$ cat src/rtl/diag_spi_host.sv
// SPI initiator for the ROMulator diagnostics link: HALT, RESUME,
// READ_CONFIG and parity-checked READ_VRAM with retry.
module diag_spi_host #(
    parameter int CLK_DIV   = 4,
    parameter int CS_GAP    = 4,
    parameter int MAX_RETRY = 3
) (
    input  logic        fpga_clk,
    input  logic        fpga_reset,
    input  logic        cmd_valid,
    output logic        cmd_ready,
    input  logic [1:0]  cmd_op,
    input  logic [10:0] vram_size,
    output logic        done,
    output logic        error,
    output logic [7:0]  cfg_byte,
    output logic        out_valid,
    output logic [10:0] out_addr,
    output logic [7:0]  out_data,
    output logic        spi_clk,
    output logic        spi_select,
    output logic        spi_mosi,
    input  logic        spi_miso
);

    localparam int DW = $clog2(CLK_DIV);
    localparam int GW = (CS_GAP > 1) ? $clog2(CS_GAP) : 1;
    localparam int RW = (MAX_RETRY > 0) ? $clog2(MAX_RETRY + 1) : 1;

    localparam logic [DW-1:0] DIV_LAST  = DW'(CLK_DIV - 1);
    localparam logic [GW-1:0] GAP_LAST  = GW'(CS_GAP - 1);
    localparam logic [RW-1:0] RETRY_MAX = RW'(MAX_RETRY);

    localparam logic [7:0] OP_HALT   = 8'haa;
    localparam logic [7:0] OP_RESUME = 8'h55;
    localparam logic [7:0] OP_CFG    = 8'h77;
    localparam logic [7:0] OP_VRAM   = 8'h88;
    localparam logic [7:0] PAR_ERR   = 8'h22;

    typedef enum logic [1:0] {
        E_IDLE,
        E_SHIFT,
        E_GAP
    } eng_t;

    typedef enum logic [2:0] {
        S_IDLE,
        S_CMD,
        S_CFG,
        S_GROUP,
        S_PARITY,
        S_VERDICT,
        S_FINISH
    } st_t;

    eng_t          eng_state;
    logic [DW-1:0] div_cnt;
    logic [4:0]    half_cnt;
    logic [GW-1:0] gap_cnt;
    logic [7:0]    tx_sr;
    logic [7:0]    rx_sr;
    logic          eng_start;
    logic [7:0]    eng_tx;
    logic          eng_done;

    st_t           state;
    st_t           state_nx;
    logic [1:0]    op_q;
    logic [10:0]   size_q;
    logic [10:0]   group_base;
    logic [10:0]   base_nx;
    logic [2:0]    byte_idx;
    logic [RW-1:0] retry_cnt;
    logic          match_q;
    logic          drain_on;
    logic [2:0]    drain_k;
    logic [7:0]    grp_buf [8];
    logic [7:0]    par_exp;
    logic          par_ok;
    logic [7:0]    op_byte;

    // Received byte is final on the last gap cycle; the next frame
    // may start on that same cycle so the gap is exactly CS_GAP.
    assign eng_done = (eng_state == E_GAP) && (gap_cnt == GAP_LAST);

    always_ff @(posedge fpga_clk or posedge fpga_reset) begin
        if (fpga_reset) begin
            eng_state  <= E_IDLE;
            div_cnt    <= '0;
            half_cnt   <= '0;
            gap_cnt    <= '0;
            tx_sr      <= '0;
            rx_sr      <= '0;
            spi_clk    <= 1'b0;
            spi_select <= 1'b1;
            spi_mosi   <= 1'b0;
        end else if (eng_start) begin
            eng_state  <= E_SHIFT;
            div_cnt    <= '0;
            half_cnt   <= '0;
            tx_sr      <= eng_tx;
            spi_clk    <= 1'b0;
            spi_select <= 1'b0;
            spi_mosi   <= eng_tx[7];
        end else begin
            unique case (eng_state)
                E_SHIFT: begin
                    if (div_cnt == DIV_LAST) begin
                        div_cnt <= '0;
                        if (half_cnt == 5'd16) begin
                            eng_state  <= E_GAP;
                            gap_cnt    <= '0;
                            spi_clk    <= 1'b0;
                            spi_select <= 1'b1;
                            spi_mosi   <= 1'b0;
                        end else begin
                            half_cnt <= half_cnt + 5'd1;
                            if (!half_cnt[0]) begin
                                spi_clk <= 1'b1;
                                rx_sr   <= {rx_sr[6:0], spi_miso};
                            end else begin
                                spi_clk  <= 1'b0;
                                spi_mosi <= tx_sr[6];
                                tx_sr    <= {tx_sr[6:0], 1'b0};
                            end
                        end
                    end else begin
                        div_cnt <= div_cnt + 1'b1;
                    end
                end
                E_GAP: begin
                    if (gap_cnt == GAP_LAST) begin
                        eng_state <= E_IDLE;
                    end else begin
                        gap_cnt <= gap_cnt + 1'b1;
                    end
                end
                default: ;
            endcase
        end
    end

    always_comb begin
        par_exp = '0;
        for (int k = 0; k < 8; k++) begin
            par_exp[k] = ^grp_buf[k];
        end
    end

    assign par_ok  = (rx_sr == par_exp);
    assign base_nx = group_base + 11'd8;

    always_comb begin
        op_byte = OP_HALT;
        unique case (cmd_op)
            2'd0: op_byte = OP_HALT;
            2'd1: op_byte = OP_RESUME;
            2'd2: op_byte = OP_CFG;
            2'd3: op_byte = OP_VRAM;
            default: op_byte = OP_HALT;
        endcase
    end

    always_comb begin
        state_nx  = state;
        eng_start = 1'b0;
        eng_tx    = 8'h00;
        unique case (state)
            S_IDLE: begin
                if (cmd_valid) begin
                    state_nx  = S_CMD;
                    eng_start = 1'b1;
                    eng_tx    = op_byte;
                end
            end
            S_CMD: begin
                if (eng_done) begin
                    unique case (op_q)
                        2'd2: begin
                            state_nx  = S_CFG;
                            eng_start = 1'b1;
                        end
                        2'd3: begin
                            state_nx  = S_GROUP;
                            eng_start = 1'b1;
                        end
                        default: state_nx = S_FINISH;
                    endcase
                end
            end
            S_CFG: begin
                if (eng_done) begin
                    state_nx = S_FINISH;
                end
            end
            S_GROUP: begin
                if (eng_done) begin
                    state_nx  = (byte_idx == 3'd7) ? S_PARITY : S_GROUP;
                    eng_start = 1'b1;
                end
            end
            S_PARITY: begin
                if (eng_done) begin
                    state_nx  = S_VERDICT;
                    eng_start = 1'b1;
                    eng_tx    = par_ok ? 8'h00 : PAR_ERR;
                end
            end
            S_VERDICT: begin
                if (eng_done) begin
                    if (match_q ? (base_nx == size_q)
                                : (retry_cnt == RETRY_MAX)) begin
                        state_nx = S_FINISH;
                    end else begin
                        state_nx  = S_GROUP;
                        eng_start = 1'b1;
                    end
                end
            end
            S_FINISH: state_nx = S_IDLE;
            default:  state_nx = S_IDLE;
        endcase
    end

    assign cmd_ready = (state == S_IDLE);
    assign done      = (state == S_FINISH);

    always_ff @(posedge fpga_clk or posedge fpga_reset) begin
        if (fpga_reset) begin
            state      <= S_IDLE;
            op_q       <= '0;
            size_q     <= '0;
            group_base <= '0;
            byte_idx   <= '0;
            retry_cnt  <= '0;
            match_q    <= 1'b0;
            drain_on   <= 1'b0;
            drain_k    <= '0;
            error      <= 1'b0;
            cfg_byte   <= '0;
            out_valid  <= 1'b0;
            out_addr   <= '0;
            out_data   <= '0;
            for (int k = 0; k < 8; k++) begin
                grp_buf[k] <= '0;
            end
        end else begin
            state     <= state_nx;
            out_valid <= 1'b0;
            // Verified bytes drain while the VERDICT frame is on the wire.
            if (drain_on) begin
                out_valid <= 1'b1;
                out_addr  <= group_base + {8'b0, drain_k};
                out_data  <= grp_buf[drain_k];
                drain_k   <= drain_k + 3'd1;
                if (drain_k == 3'd7) begin
                    drain_on <= 1'b0;
                end
            end
            unique case (state)
                S_IDLE: begin
                    if (cmd_valid) begin
                        op_q       <= cmd_op;
                        size_q     <= vram_size;
                        error      <= 1'b0;
                        group_base <= '0;
                        byte_idx   <= '0;
                        retry_cnt  <= '0;
                    end
                end
                S_CFG: begin
                    if (eng_done) begin
                        cfg_byte <= rx_sr;
                    end
                end
                S_GROUP: begin
                    if (eng_done) begin
                        grp_buf[byte_idx] <= rx_sr;
                        byte_idx          <= byte_idx + 3'd1;
                    end
                end
                S_PARITY: begin
                    if (eng_done) begin
                        match_q  <= par_ok;
                        drain_on <= par_ok;
                        drain_k  <= '0;
                    end
                end
                S_VERDICT: begin
                    if (eng_done) begin
                        if (match_q) begin
                            group_base <= base_nx;
                            retry_cnt  <= '0;
                        end else if (retry_cnt == RETRY_MAX) begin
                            error <= 1'b1;
                        end else begin
                            retry_cnt <= retry_cnt + 1'b1;
                        end
                    end
                end
                default: ;
            endcase
        end
    end

endmodule
$ cat config.mk
export PLATFORM = asap7
export DESIGN_NAME = diag_spi_host
export DESIGN_NICKNAME = d
export VERILOG_FILES = /design/src/rtl/diag_spi_host.sv
export SDC_FILE = /design/constraint.sdc
export NUM_CORES = 1
export LEC_CHECK = 0
export ABC_AREA = 1
export BUFFER_PORTS_ARGS = -buffer_cell BUFx2_ASAP7_75t_R
export CAP_MARGIN = 20
export CORE_MARGIN = 1
export CORE_UTILIZATION = 30
export CORNER = TC
export CTS_BUF_LIST = BUFx8_ASAP7_75t_R
export CTS_CLUSTER_DIAMETER = 8
export DETAILED_ROUTE_END_ITERATION = 16
export PLACE_DENSITY = 0.46
export SYNTH_ARGS = -nofsm -noshare
export SYNTH_HDL_FRONTEND = slang
export SYNTH_SLANG_ARGS = --single-unit
$ cat constraint.sdc
# times in ps, capacitances in fF
create_clock -name fpga_clk -period 1010 [get_ports fpga_clk]
set_clock_uncertainty 15 [all_clocks]
set_input_delay 50.5 -clock fpga_clk [delete_from_list [all_inputs] [get_ports fpga_clk]]
set_output_delay 50.5 -clock fpga_clk [all_outputs]
set_load 0.5 [all_outputs]
==> flow_metrics.env, run 1 <==
export IMPL_synth_adder_area_share_pct=0
export IMPL_vdd_drop_max_mv=0.7831
export IMPL_nFillCells=2168
export IMPL_drt_pass1_iter_count=4
export IMPL_ant_nets=0
export IMPL_worstMarginPinSlew_ps=292.4
export IMPL_grtUsagem2_pct=15.03
export IMPL_path_clk_slew_ps=18
export IMPL_portBuffers=50
export IMPL_synthCells=930
export IMPL_critPathMaxFanout=16
export IMPL_grt_max_degree=114
export IMPL_ios=51
export IMPL_drv_cap=0
export IMPL_clock_latency_ps=67
export IMPL_synth_compound_area_share_pct=18.92
export IMPL_setup_viol=0
export IMPL_multi_input_area_sq_um=64.36
export IMPL_place_gp_congestion=0.5453
export IMPL_synthesis_area_sq_um=132.2
export IMPL_crit_chain="NAND2x2 -> NOR2x2 -> NAND2x2 -> INVx2 -> OR4x1 -> INVx1 -> OAI21x1 -> AOI21x1 -> BUFx10 -> NAND3x1 -> NAND2x1"
export IMPL_synthSimpleGateAreaFrac_pct=21.01
export IMPL_track_usage_pct=6.371
export IMPL_cts_made_buffers=17
export IMPL_powerDensity_mw_per_mm2=1765
export IMPL_areaGrowthSynthToFinish_pct=13.84
export IMPL_drt_m2_wl_um=1189
export IMPL_regArea_sq_um=59.14
export IMPL_p_total_w=0.0002656
export IMPL_finalWirelength_um=2741
export IMPL_slowest_stage="DFFASRHQNx1"
export IMPL_fp_row_count=77
export IMPL_finalNetCount=1152
export IMPL_drc=0
export IMPL_ys_warn_count=1
export IMPL_start_util_pct=30.34
export IMPL_min_period_ps=501.3
export IMPL_rsz0062_at_grt="no"
export IMPL_max_freq_mhz=1995
export IMPL_preCtsSetupSlack_ps=506.4
export IMPL_fin_util_pct=34.54
export IMPL_cts_tree="done"
export IMPL_reg2reg_setup_slack_ps=509
export IMPL_cts_sinks=156
export IMPL_crit_arrival_ps=532
export IMPL_critPathKind="reg2reg"
export IMPL_syn_area_per_cell_sq_um=0.1421
export IMPL_drive_gt1_share_pct=19.08
export IMPL_die_x_um=22.99
export IMPL_hpwl_um=1927
export IMPL_wl_per_cell_um=2.105
export IMPL_grt_overflow_total=0
export IMPL_synth_xor_area_share_pct=8.759
export IMPL_grtUsagem4_pct=1.772
export IMPL_slew_violations=0
export IMPL_synth_distinct_cells=33
export IMPL_die_area_sq_um=528.5
export IMPL_cp_required_ps=1041
export IMPL_wl_m4_um=132
export IMPL_drtIter0Drc=123
export IMPL_cts_root_buf="BUFx8"
export IMPL_synth_seq_cells=156
export IMPL_synth_seq_area_share_pct=44.74
export IMPL_grt_pass1_vias=7747
export IMPL_vias=8475
export IMPL_status="finished clean"
export IMPL_antenna_cells=0
export IMPL_timing_final_hold_violations=0
export IMPL_timing_hold_ws_ps=5.617
export IMPL_min_path_type="in2reg"
export IMPL_cts_setup_buffers=0
export IMPL_crit_top_cell="NAND2x2"
export IMPL_finalSetupTns_ps=0
export IMPL_synth_comb_area_leader="simple AND/OR/NAND/NOR gates"
export IMPL_min_period_over_period_pct=49.63
export IMPL_max_stage_delay_ps=86
export IMPL_use_m3_pct=13.03
export IMPL_slew_headroom_pct=8.617
export IMPL_coreArea_sq_um=435.6
export IMPL_dieHeight_um=22.99
export IMPL_grt_pass1_wl_um=4212
export IMPL_fin_ws_ps=508.7
export IMPL_viasPerCell=6.509
export IMPL_grt_busiest_layer="M2"
export IMPL_cp_start_kind="flop"
export IMPL_endpoint_kind="flop"
export IMPL_p_leak_nw=118.3
export IMPL_ctsHtreeMaxLevel=4
export IMPL_cts_path_max_buffers=2
export IMPL_dr_wl_m3_um=1378
## registers in the layout, summed over array words and instances (netlist names), 3 cells and up
register    flops
grp_buf        64
out_addr       11
size_q         11
cfg_byte        8
group_base      8
out_data        8
rx_sr           8
tx_sr           7
half_cnt        5
byte_idx        3
drain_k         3
state           3
## where the power goes
part           switching (W)  internal (W)   total, W
Sequential       0.000000297      0.000106   0.000107
Combinational      0.0000115    0.00000373  0.0000154
Clock              0.0000741     0.0000694   0.000144
## per-stage QoR
step	instances	instance area, sq um
finish	1302	150.5
global route	1302	150.5
CTS	1298	150.2
detailed placement	1253	144.6
global placement	1252	144.4
floorplan	1085	138.9
## worst paths after layout
check	start	endpoint	cells past startpoint
setup / recovery	state[0]$_DFFE_PP0P_	rx_sr[4]$_DFFE_PP0P_	11
hold / removal	cmd_op[1]	op_q[1]$_DFFE_PP0P_	3
setup reg to reg	state[0]$_DFFE_PP0P_	rx_sr[4]$_DFFE_PP0P_	11
hold reg to reg	op_q[0]$_DFFE_PP0P_	op_q[0]$_DFFE_PP0P_	1
max in group asynchronous	fpga_reset	out_data[5]$_DFFE_PP0P_	5
min in group asynchronous	fpga_reset	cfg_byte[3]$_DFFE_PP0P_	4
## timing repair
action	CTS	global route
gates resized for setup	0	0
hold buffers	13	4
endpoints found under the hold margin	55	5
## cells by family after synthesis
kind of cell	count (synthesis)
flops	156
buf+inv	165
other cells	1
xor+xnor	72
compound gates	240
simple gates	296
## synthesized netlist by cell type
cell type / number / share of area [%]
NOR3x1: 4 / 0.49
AOI21x1: 32 / 2.8
OR3x1: 7 / 0.46
NAND2x2: 3 / 0.33
AO221x1: 14 / 1.5
XOR2x2: 61 / 7.4
INVx2: 2 / 0.088
OR5x1: 1 / 0.088
NOR2x2: 2 / 0.22
DFFASRHQNx1: 156 / 45
AOI22x1: 3 / 0.33
OAI21x1: 40 / 3.5
NAND3x1: 14 / 1.7
AO22x1: 8 / 0.79
TIEHIx1: 1 / 0.033
BUFx2: 38 / 2.1
AND3x1: 27 / 1.8
BUFx3: 1 / 0.066
INVx3: 1 / 0.055
XOR2x1: 2 / 0.26
OA211x2: 3 / 0.26
AND2x2: 20 / 1.3
AO21x1: 118 / 7.8
NAND2x1: 83 / 5.5
OA21x2: 11 / 0.85
OR2x2: 1 / 0.066
BUFx6f: 2 / 0.22
NAND3x2: 1 / 0.22
AO32x1: 11 / 0.97
INVx1: 121 / 4.0
OR4x1: 3 / 0.23
NOR2x1: 130 / 8.6
XNOR2x2: 9 / 1.1
## critical path: cells and delay by family (launching register included)
| kind | cells | cell delay, ps |
|---|---|---|
| simple gates | 6 | 190 |
| compound gates | 2 | 67 |
| buf+inv | 3 | 114 |
| flops | 1 | 86 |
## metal layers
metal  part of all wire [%]  up-vias
M2                       43     4890
M5                      1.5        0
M7                        0        -
M6                        0        0
M1                        -     3252
M4                      4.8       46
M3                       50      287
## cell type report
cell class	instances	share of cell area (%)
inverters	124	3.672
clock buffers	19	2.209
tie cells	156	4.535
well taps	154	2.984
flip-flops and latches	156	39.30
repair buffers	72	3.653
clock inverters	13	0.8721
multi-input cells	608	42.77
## placed cells by master (no fill, tap or decap), drive strengths merged, types with 4 or more instances in the layout
| master | Yosys | layout |
|---|---|---|
| BUF | 41 | 91 |
| NAND2 | 86 | 86 |
| INV | 124 | 136 |
| NOR2 | 132 | 132 |
| OR3 | 7 | 7 |
| AND2 | 20 | 20 |
| AO221 | 14 | 14 |
| OAI21 | 40 | 40 |
| NOR3 | 4 | 4 |
| TIEHI | 1 | 156 |
| AO21 | 118 | 118 |
| AO22 | 8 | 8 |
| OA21 | 11 | 11 |
| XNOR2 | 9 | 9 |
| XOR2 | 63 | 63 |
| DFFASRHQN | 156 | 156 |
| NAND3 | 15 | 15 |
| AO32 | 11 | 11 |
| AND3 | 27 | 27 |
| AOI21 | 32 | 32 |
Note: power is estimated with default switching activity, not from simulation.
==> run 2: changes to the inputs <==
- ABC_AREA: 1 -> 0
- clock period: 1010 -> 490 ps (I/O delays scaled with it)
==> flow_metrics.env, run 2 <==
export IMPL_status="complete, but fails checks"
export IMPL_violations="slew limit"
export IMPL_ctsHtreeMaxLevel=4
export IMPL_grt_overflow_total=0
export IMPL_synth_seq_area_share_pct=44.70
export IMPL_cts_sinks=156
export IMPL_ys_warn_count=1
export IMPL_cp_depth=7
export IMPL_crit_arrival_ps=520
export IMPL_powerDensity_mw_per_mm2=10080
export IMPL_synthSimpleGateAreaFrac_pct=17.41
export IMPL_cp_startpoint="group_base[4]$_DFFE_PP0P_"
export IMPL_fp_row_count=77
export IMPL_worstMarginPinSlew_ps=321.6
export IMPL_rr_endpoint="tx_sr[1]$_DFFE_PP0P_"
export IMPL_track_usage_pct=6.463
export IMPL_setup_viol=0
export IMPL_hpwl_um=1896
export IMPL_synthFlopType="DFFASRHQNx1"
export IMPL_final_cell_mix="DFFASRHQNx1, TIEHIx1, NAND2x1, OA21x2, INVx1"
export IMPL_synth_distinct_cells=37
export IMPL_coreArea_sq_um=435.6
export IMPL_cts_made_buffers=17
export IMPL_cp_start_kind="flop"
export IMPL_cts_tree="done"
export IMPL_min_path_type="in2async"
export IMPL_cts_resized_gates=0
export IMPL_die_area_sq_um=529.0
export IMPL_reg2reg_setup_slack_ps=14
export IMPL_p_total_w=0.001531
export IMPL_max_stage_delay_ps=83
export IMPL_path_delay_family="simple AND/OR/NAND/NOR gates"
export IMPL_min_period_over_period_pct=97.23
export IMPL_die_x_um=23.00
export IMPL_crit_chain="OR5x1 -> XOR2x2 -> AO221x1 -> OR5x1 -> AO31x2 -> AND2x2 -> OA33x2"
export IMPL_crit_buf_inv=0
export IMPL_nFillCells=2163
export IMPL_grt_pass1_vias=7770
export IMPL_synth_compound_area_share_pct=21.15
export IMPL_synth_adder_area_share_pct=0
export IMPL_grt_pass1_wl_um=4282
export IMPL_areaGrowthSynthToFinish_pct=14.77
export IMPL_r2r_cells=7
export IMPL_async_flop_share_pct=100.0
export IMPL_synthesis_area_sq_um=132.3
export IMPL_critPathKind="reg2reg"
export IMPL_cts_root_buf="BUFx8"
export IMPL_yosys_top_cells_area="DFFASRHQNx1, NAND2x1, OA21x2, XNOR2x2, INVx1"
export IMPL_drc=0
export IMPL_finalNetCount=1147
export IMPL_synthCells=905
export IMPL_viasPerCell=6.669
export IMPL_place_gp_congestion=0.5377
export IMPL_vdd_drop_max_mv=3.369
export IMPL_clock_latency_ps=67
export IMPL_drt_pass1_iter_count=3
export IMPL_finalSetupTns_ps=0
export IMPL_endpoint_kind="flop"
export IMPL_finalWirelength_um=2774
export IMPL_drv_cap=0
export IMPL_antenna_cells=0
export IMPL_critPathMaxFanout=22
export IMPL_slowest_stage="DFFASRHQNx1"
export IMPL_synth_comb_area_leader="compound AO/OA/AOI/OAI gates"
export IMPL_min_period_ps=476.4
export IMPL_start_util_pct=30.37
export IMPL_slew_headroom_pct=-0.4892
export IMPL_synth_xor_area_share_pct=9.698
export IMPL_ios=51
export IMPL_yosysTopAreaCell="DFFASRHQNx1"
export IMPL_crit_end="tx_sr[1]$_DFFE_PP0P_"
export IMPL_path_clk_slew_ps=17
export IMPL_dieHeight_um=23.00
export IMPL_timing_final_hold_violations=0
export IMPL_crit_top_cell="OR5x1"
export IMPL_synth_seq_cells=156
export IMPL_largest_reg_flops=64
export IMPL_max_freq_mhz=2099
export IMPL_wl_per_cell_um=2.139
export IMPL_syn_area_per_cell_sq_um=0.1462
export IMPL_ant_nets=0
export IMPL_synth_top_area_share_pct=44.70
export IMPL_rsz0062_at_grt="no"
export IMPL_synthMostInstantiatedCell="DFFASRHQNx1"
export IMPL_r2r_start="group_base[4]$_DFFE_PP0P_"
export IMPL_vias=8650
export IMPL_top_regs="grp_buf (64), out_addr (11), size_q (11)"
export IMPL_drtIter0Drc=165
export IMPL_regMostFlops="grp_buf"
export IMPL_cts_path_max_buffers=2
export IMPL_portBuffers=50
export IMPL_cp_required_ps=534
export IMPL_p_leak_nw=110.6
export IMPL_slew_violations=7
export IMPL_yosys_top_cells_count="DFFASRHQNx1, NAND2x1, OA21x2"
export IMPL_drive_gt1_share_pct=36.66
export IMPL_grt_max_degree=86
==> run 2: cell count changes after synthesis, moves of 50 or more <==
| cell | previous run | this run |
|---|---|---|
| NOR2x1 | 130 | 9 |
| XOR2x2 | 61 | 11 |
| NAND2x1 | 83 | 143 |
| OA21x2 | 11 | 120 |
| XNOR2x2 | 9 | 69 |
| AO21x1 | 118 | 31 |
==> run 2: repair_timing <==
item                                    in CTS  in global routing
hold buffers                                43                  1
endpoints found under the hold margin       98                  1
setup buffers                                0                  1
endpoints found under the setup margin       0                  9
==> run 2: cells by family after synthesis <==
kind of cell    Yosys count
compound gates          245
xor+xnor                 80
buf+inv                 166
flops                   156
other cells               1
simple gates            257
==> run 2: how the worst min path moves through the flow <==
stage	slack, ps	endpoint	start	cells past startpoint
final	7	out_addr[7]$_DFFE_PP0P_	fpga_reset	5
after CTS	7	rx_sr[0]$_DFFE_PP0P_	spi_miso	5
after detailed placement	36	size_q[10]$_DFFE_PP0P_	vram_size[10]	2
after global placement	36	size_q[10]$_DFFE_PP0P_	vram_size[10]	2
after floorplan	17	size_q[10]$_DFFE_PP0P_	vram_size[10]	1
after global routing	6	rx_sr[0]$_DFFE_PP0P_	spi_miso	5
==> run 2: layer usage <==
layer	up-vias	wire [um]	GRT usage, %
M7	-	0	0
M6	0	0	0
M5	0	41	1.331
M4	58	119	1.845
M3	243	1409	13.19
M2	5059	1204	15.13
M1	3290	-	-
==> run 2: cell type report <==
cell class | count | area, sq um | share of cell area, %
tie cells | 156 | 6.823 | 4.494
inverters | 104 | 4.593 | 3.025
well taps | 154 | 4.491 | 2.958
multi-input cells | 582 | 63.85 | 42.05
flip-flops and latches | 156 | 59.14 | 38.95
clock buffers | 18 | 3.149 | 2.074
repair buffers | 113 | 8.631 | 5.685
clock inverters | 14 | 1.166 | 0.7682
==> run 2: through the flow <==
step | hold WS (ps) | cells | utilization (%) | area (sq um) | setup WS (ps)
after floorplan | 17.40 | 1060 | - | 139.1 | 68.39
after global placement | 35.81 | 1220 | 33.10 | 144.2 | 10.89
after detailed placement | 35.80 | 1220 | 33.10 | 144.2 | 7.707
after CTS | 7.002 | 1295 | 34.81 | 151.6 | 0.8344
after global routing | 5.882 | 1297 | 34.86 | 151.8 | 3.089
final | 6.866 | 1297 | 34.86 | 151.8 | 13.55
==> run 2: worst reg2reg max path, delay by kind of cell (launching register included) <==
family          cells  stage delay (ps)
compound gates      3              134
xor+xnor            1               40
flops               1               83
simple gates        3              198
==> run 2: power by group <==
part           internal, W  switching [W]
combinational     0.000374       0.000376
sequential        0.000415      0.0000747
clock             0.000137       0.000154
total             0.000926       0.000605
==> run 3: changes to the inputs <==
- clock period: 490 -> 450 ps (I/O delays scaled with it)
==> flow_metrics.env, run 3 (same netlist as run 2, synthesis figures left out) <==
export IMPL_status="finished clean"
export IMPL_powerDensity_mw_per_mm2=10970
export IMPL_start_util_pct=30.37
export IMPL_largest_reg_flops=64
export IMPL_dieHeight_um=23.00
export IMPL_cp_required_ps=494
export IMPL_fp_row_count=77
export IMPL_portBuffers=50
export IMPL_endpoint_kind="flop"
export IMPL_multi_input_area_sq_um=63.85
export IMPL_critPathKind="reg2reg"
export IMPL_regArea_sq_um=59.14
export IMPL_cp_startpoint="group_base[6]$_DFFE_PP0P_"
export IMPL_drtIter0Drc=177
export IMPL_sequentialPowerShare_pct=31.5
export IMPL_min_path_type="in2reg"
export IMPL_ant_nets=0
export IMPL_cts_root_buf="BUFx8"
export IMPL_cts_tree="done"
export IMPL_crit_arrival_ps=482
export IMPL_grt_max_degree=96
export IMPL_fin_util_pct=35.13
export IMPL_r2r_start="group_base[6]$_DFFE_PP0P_"
export IMPL_ios=51
export IMPL_nFillCells=2178
export IMPL_hpwl_um=1910
export IMPL_timing_final_hold_violations=0
export IMPL_cts_resized_gates=0
export IMPL_critPathMaxFanout=15
export IMPL_top_regs="grp_buf (64), out_addr (11), size_q (11)"
export IMPL_swShare_pct=39.58
export IMPL_drt_pass1_iter_count=4
export IMPL_slew_violations=0
export IMPL_drv_cap=0
export IMPL_coreArea_sq_um=435.6
export IMPL_fin_ws_ps=11.41
export IMPL_drc=0
export IMPL_setup_viol=0
export IMPL_power_frac_clock_pct=19.1
export IMPL_regMostFlops="grp_buf"
export IMPL_cts_sinks=156
export IMPL_cts_made_buffers=17
export IMPL_p_int_w=0.001014
export IMPL_clock_latency_ps=67
export IMPL_max_freq_mhz=2280
export IMPL_hp_start="spi_miso"
export IMPL_finalWirelength_um=2743
export IMPL_min_period_ps=438.6
export IMPL_min_period_over_period_pct=97.47
export IMPL_track_usage_pct=6.389
export IMPL_cts_path_max_buffers=2
export IMPL_cp_start_kind="flop"
export IMPL_p_switching_w=0.0006647
export IMPL_worstMarginPinSlew_ps=166.7
export IMPL_drive_gt1_share_pct=37.21
export IMPL_rsz0062_at_grt="no"
export IMPL_wl_per_cell_um=2.099
export IMPL_vias=8604
export IMPL_slew_headroom_pct=47.90
export IMPL_finalNetCount=1157
export IMPL_ctsHtreeMaxLevel=4
export IMPL_finalSetupTns_ps=0
export IMPL_areaGrowthSynthToFinish_pct=15.67
export IMPL_viasPerCell=6.583
export IMPL_place_gp_congestion=0.5556
export IMPL_grt_pass1_wl_um=4229
export IMPL_antenna_cells=0
export IMPL_grt_overflow_total=0
export IMPL_preCtsSetupSlack_ps=4.916
export IMPL_p_leak_nw=112.3
export IMPL_final_cell_mix="DFFASRHQNx1, TIEHIx1, NAND2x1, OA21x2, INVx1"
export IMPL_die_area_sq_um=529.0
export IMPL_die_x_um=23.00
export IMPL_path_clk_slew_ps=21
export IMPL_vdd_drop_max_mv=3.650
export IMPL_grt_pass1_vias=7640
export IMPL_p_comb_share_pct=49.4
## run 3: cell count changes in the layout (fill, tap and decap cells not counted)
cell and delta:
BUFx3 +8, BUFx2 +2, BUFx6f -1, INVx5 +1, BUFx8 -1, CKINVDCx5p33 +1
INVx3 -5, INVx4 +4, INVx2 -1, BUFx10 +1, INVx6 +1
## run 3: worst paths after layout
check / cells after the start / endpoint / slack (ps)
worst min register to register: 1 / tx_sr[6]$_DFFE_PP0P_ / 44
max in group asynchronous: 7 / size_q[10]$_DFFE_PP0P_ / 296
min in group asynchronous: 6 / state[2]$_DFFE_PP0P_ / 14
worst max-delay path: 8 / rx_sr[7]$_DFFE_PP0P_ / 11
worst min-delay path: 5 / rx_sr[0]$_DFFE_PP0P_ / 8
worst max register to register: 8 / rx_sr[7]$_DFFE_PP0P_ / 11
## run 3: stage by stage
step	hold WS, ps	instance area (sq um)	power [W]	instances
6_report	7.978	153.0	0.001679	1307
3_5_place_dp	33.55	144.9	0.001354	1228
5_1_grt	5.752	153.0	0.001760	1307
3_3_place_gp	33.42	144.9	0.001352	1228
4_1_cts	5.256	152.9	0.001697	1306
2_1_floorplan	15.40	139.1	0.001224	1060
## run 3: area by class of cell
class / count / share of cell area [%]
Multi-Input combinational cell: 582 / 41.72
Timing Repair Buffer: 123 / 6.231
Tap cell: 154 / 2.934
Inverter: 104 / 3.001
Tie cell: 156 / 4.459
Clock buffer: 17 / 1.944
Sequential cell: 156 / 38.64
Clock inverter: 15 / 1.067
## run 3: metal layers
layer / global-route usage (%) / wire length [um] / up-vias
M7: 0 / 0 / -
M6: 0 / 0 / 0
M2: 15.33 / 1206 / 5030
M4: 1.823 / 111 / 39
M1: - / - / 3310
M3: 12.87 / 1392 / 225
M5: 1.127 / 32 / 0
## run 3: power groups by stage
| stage | clock network, W | registers, W | logic [W] |
|---|---|---|---|
| 2_1_floorplan | 0 | 0.000524 | 0.000700 |
| 3_3_place_gp | 0 | 0.000540 | 0.000813 |
| 3_5_place_dp | 0 | 0.000539 | 0.000815 |
| 4_1_cts | 0.000328 | 0.000530 | 0.000839 |
| 5_1_grt | 0.000342 | 0.000538 | 0.000880 |
| 6_report | 0.000321 | 0.000530 | 0.000829 |
## run 3: what timing repair did
action	CTS	global route
hold endpoints to repair	61	0
setup buffers	0	1
hold buffers	46	0
endpoints found under the setup margin	0	9
## run 3: critical path: stages (launching register included)
cell	delay, ps
DFFASRHQNx1	76
OR4x1	65
OR3x1	41
AO221x1	30
OR5x1	64
AO31x2	50
BUFx3	41
AO211x2	27
OA21x2	17
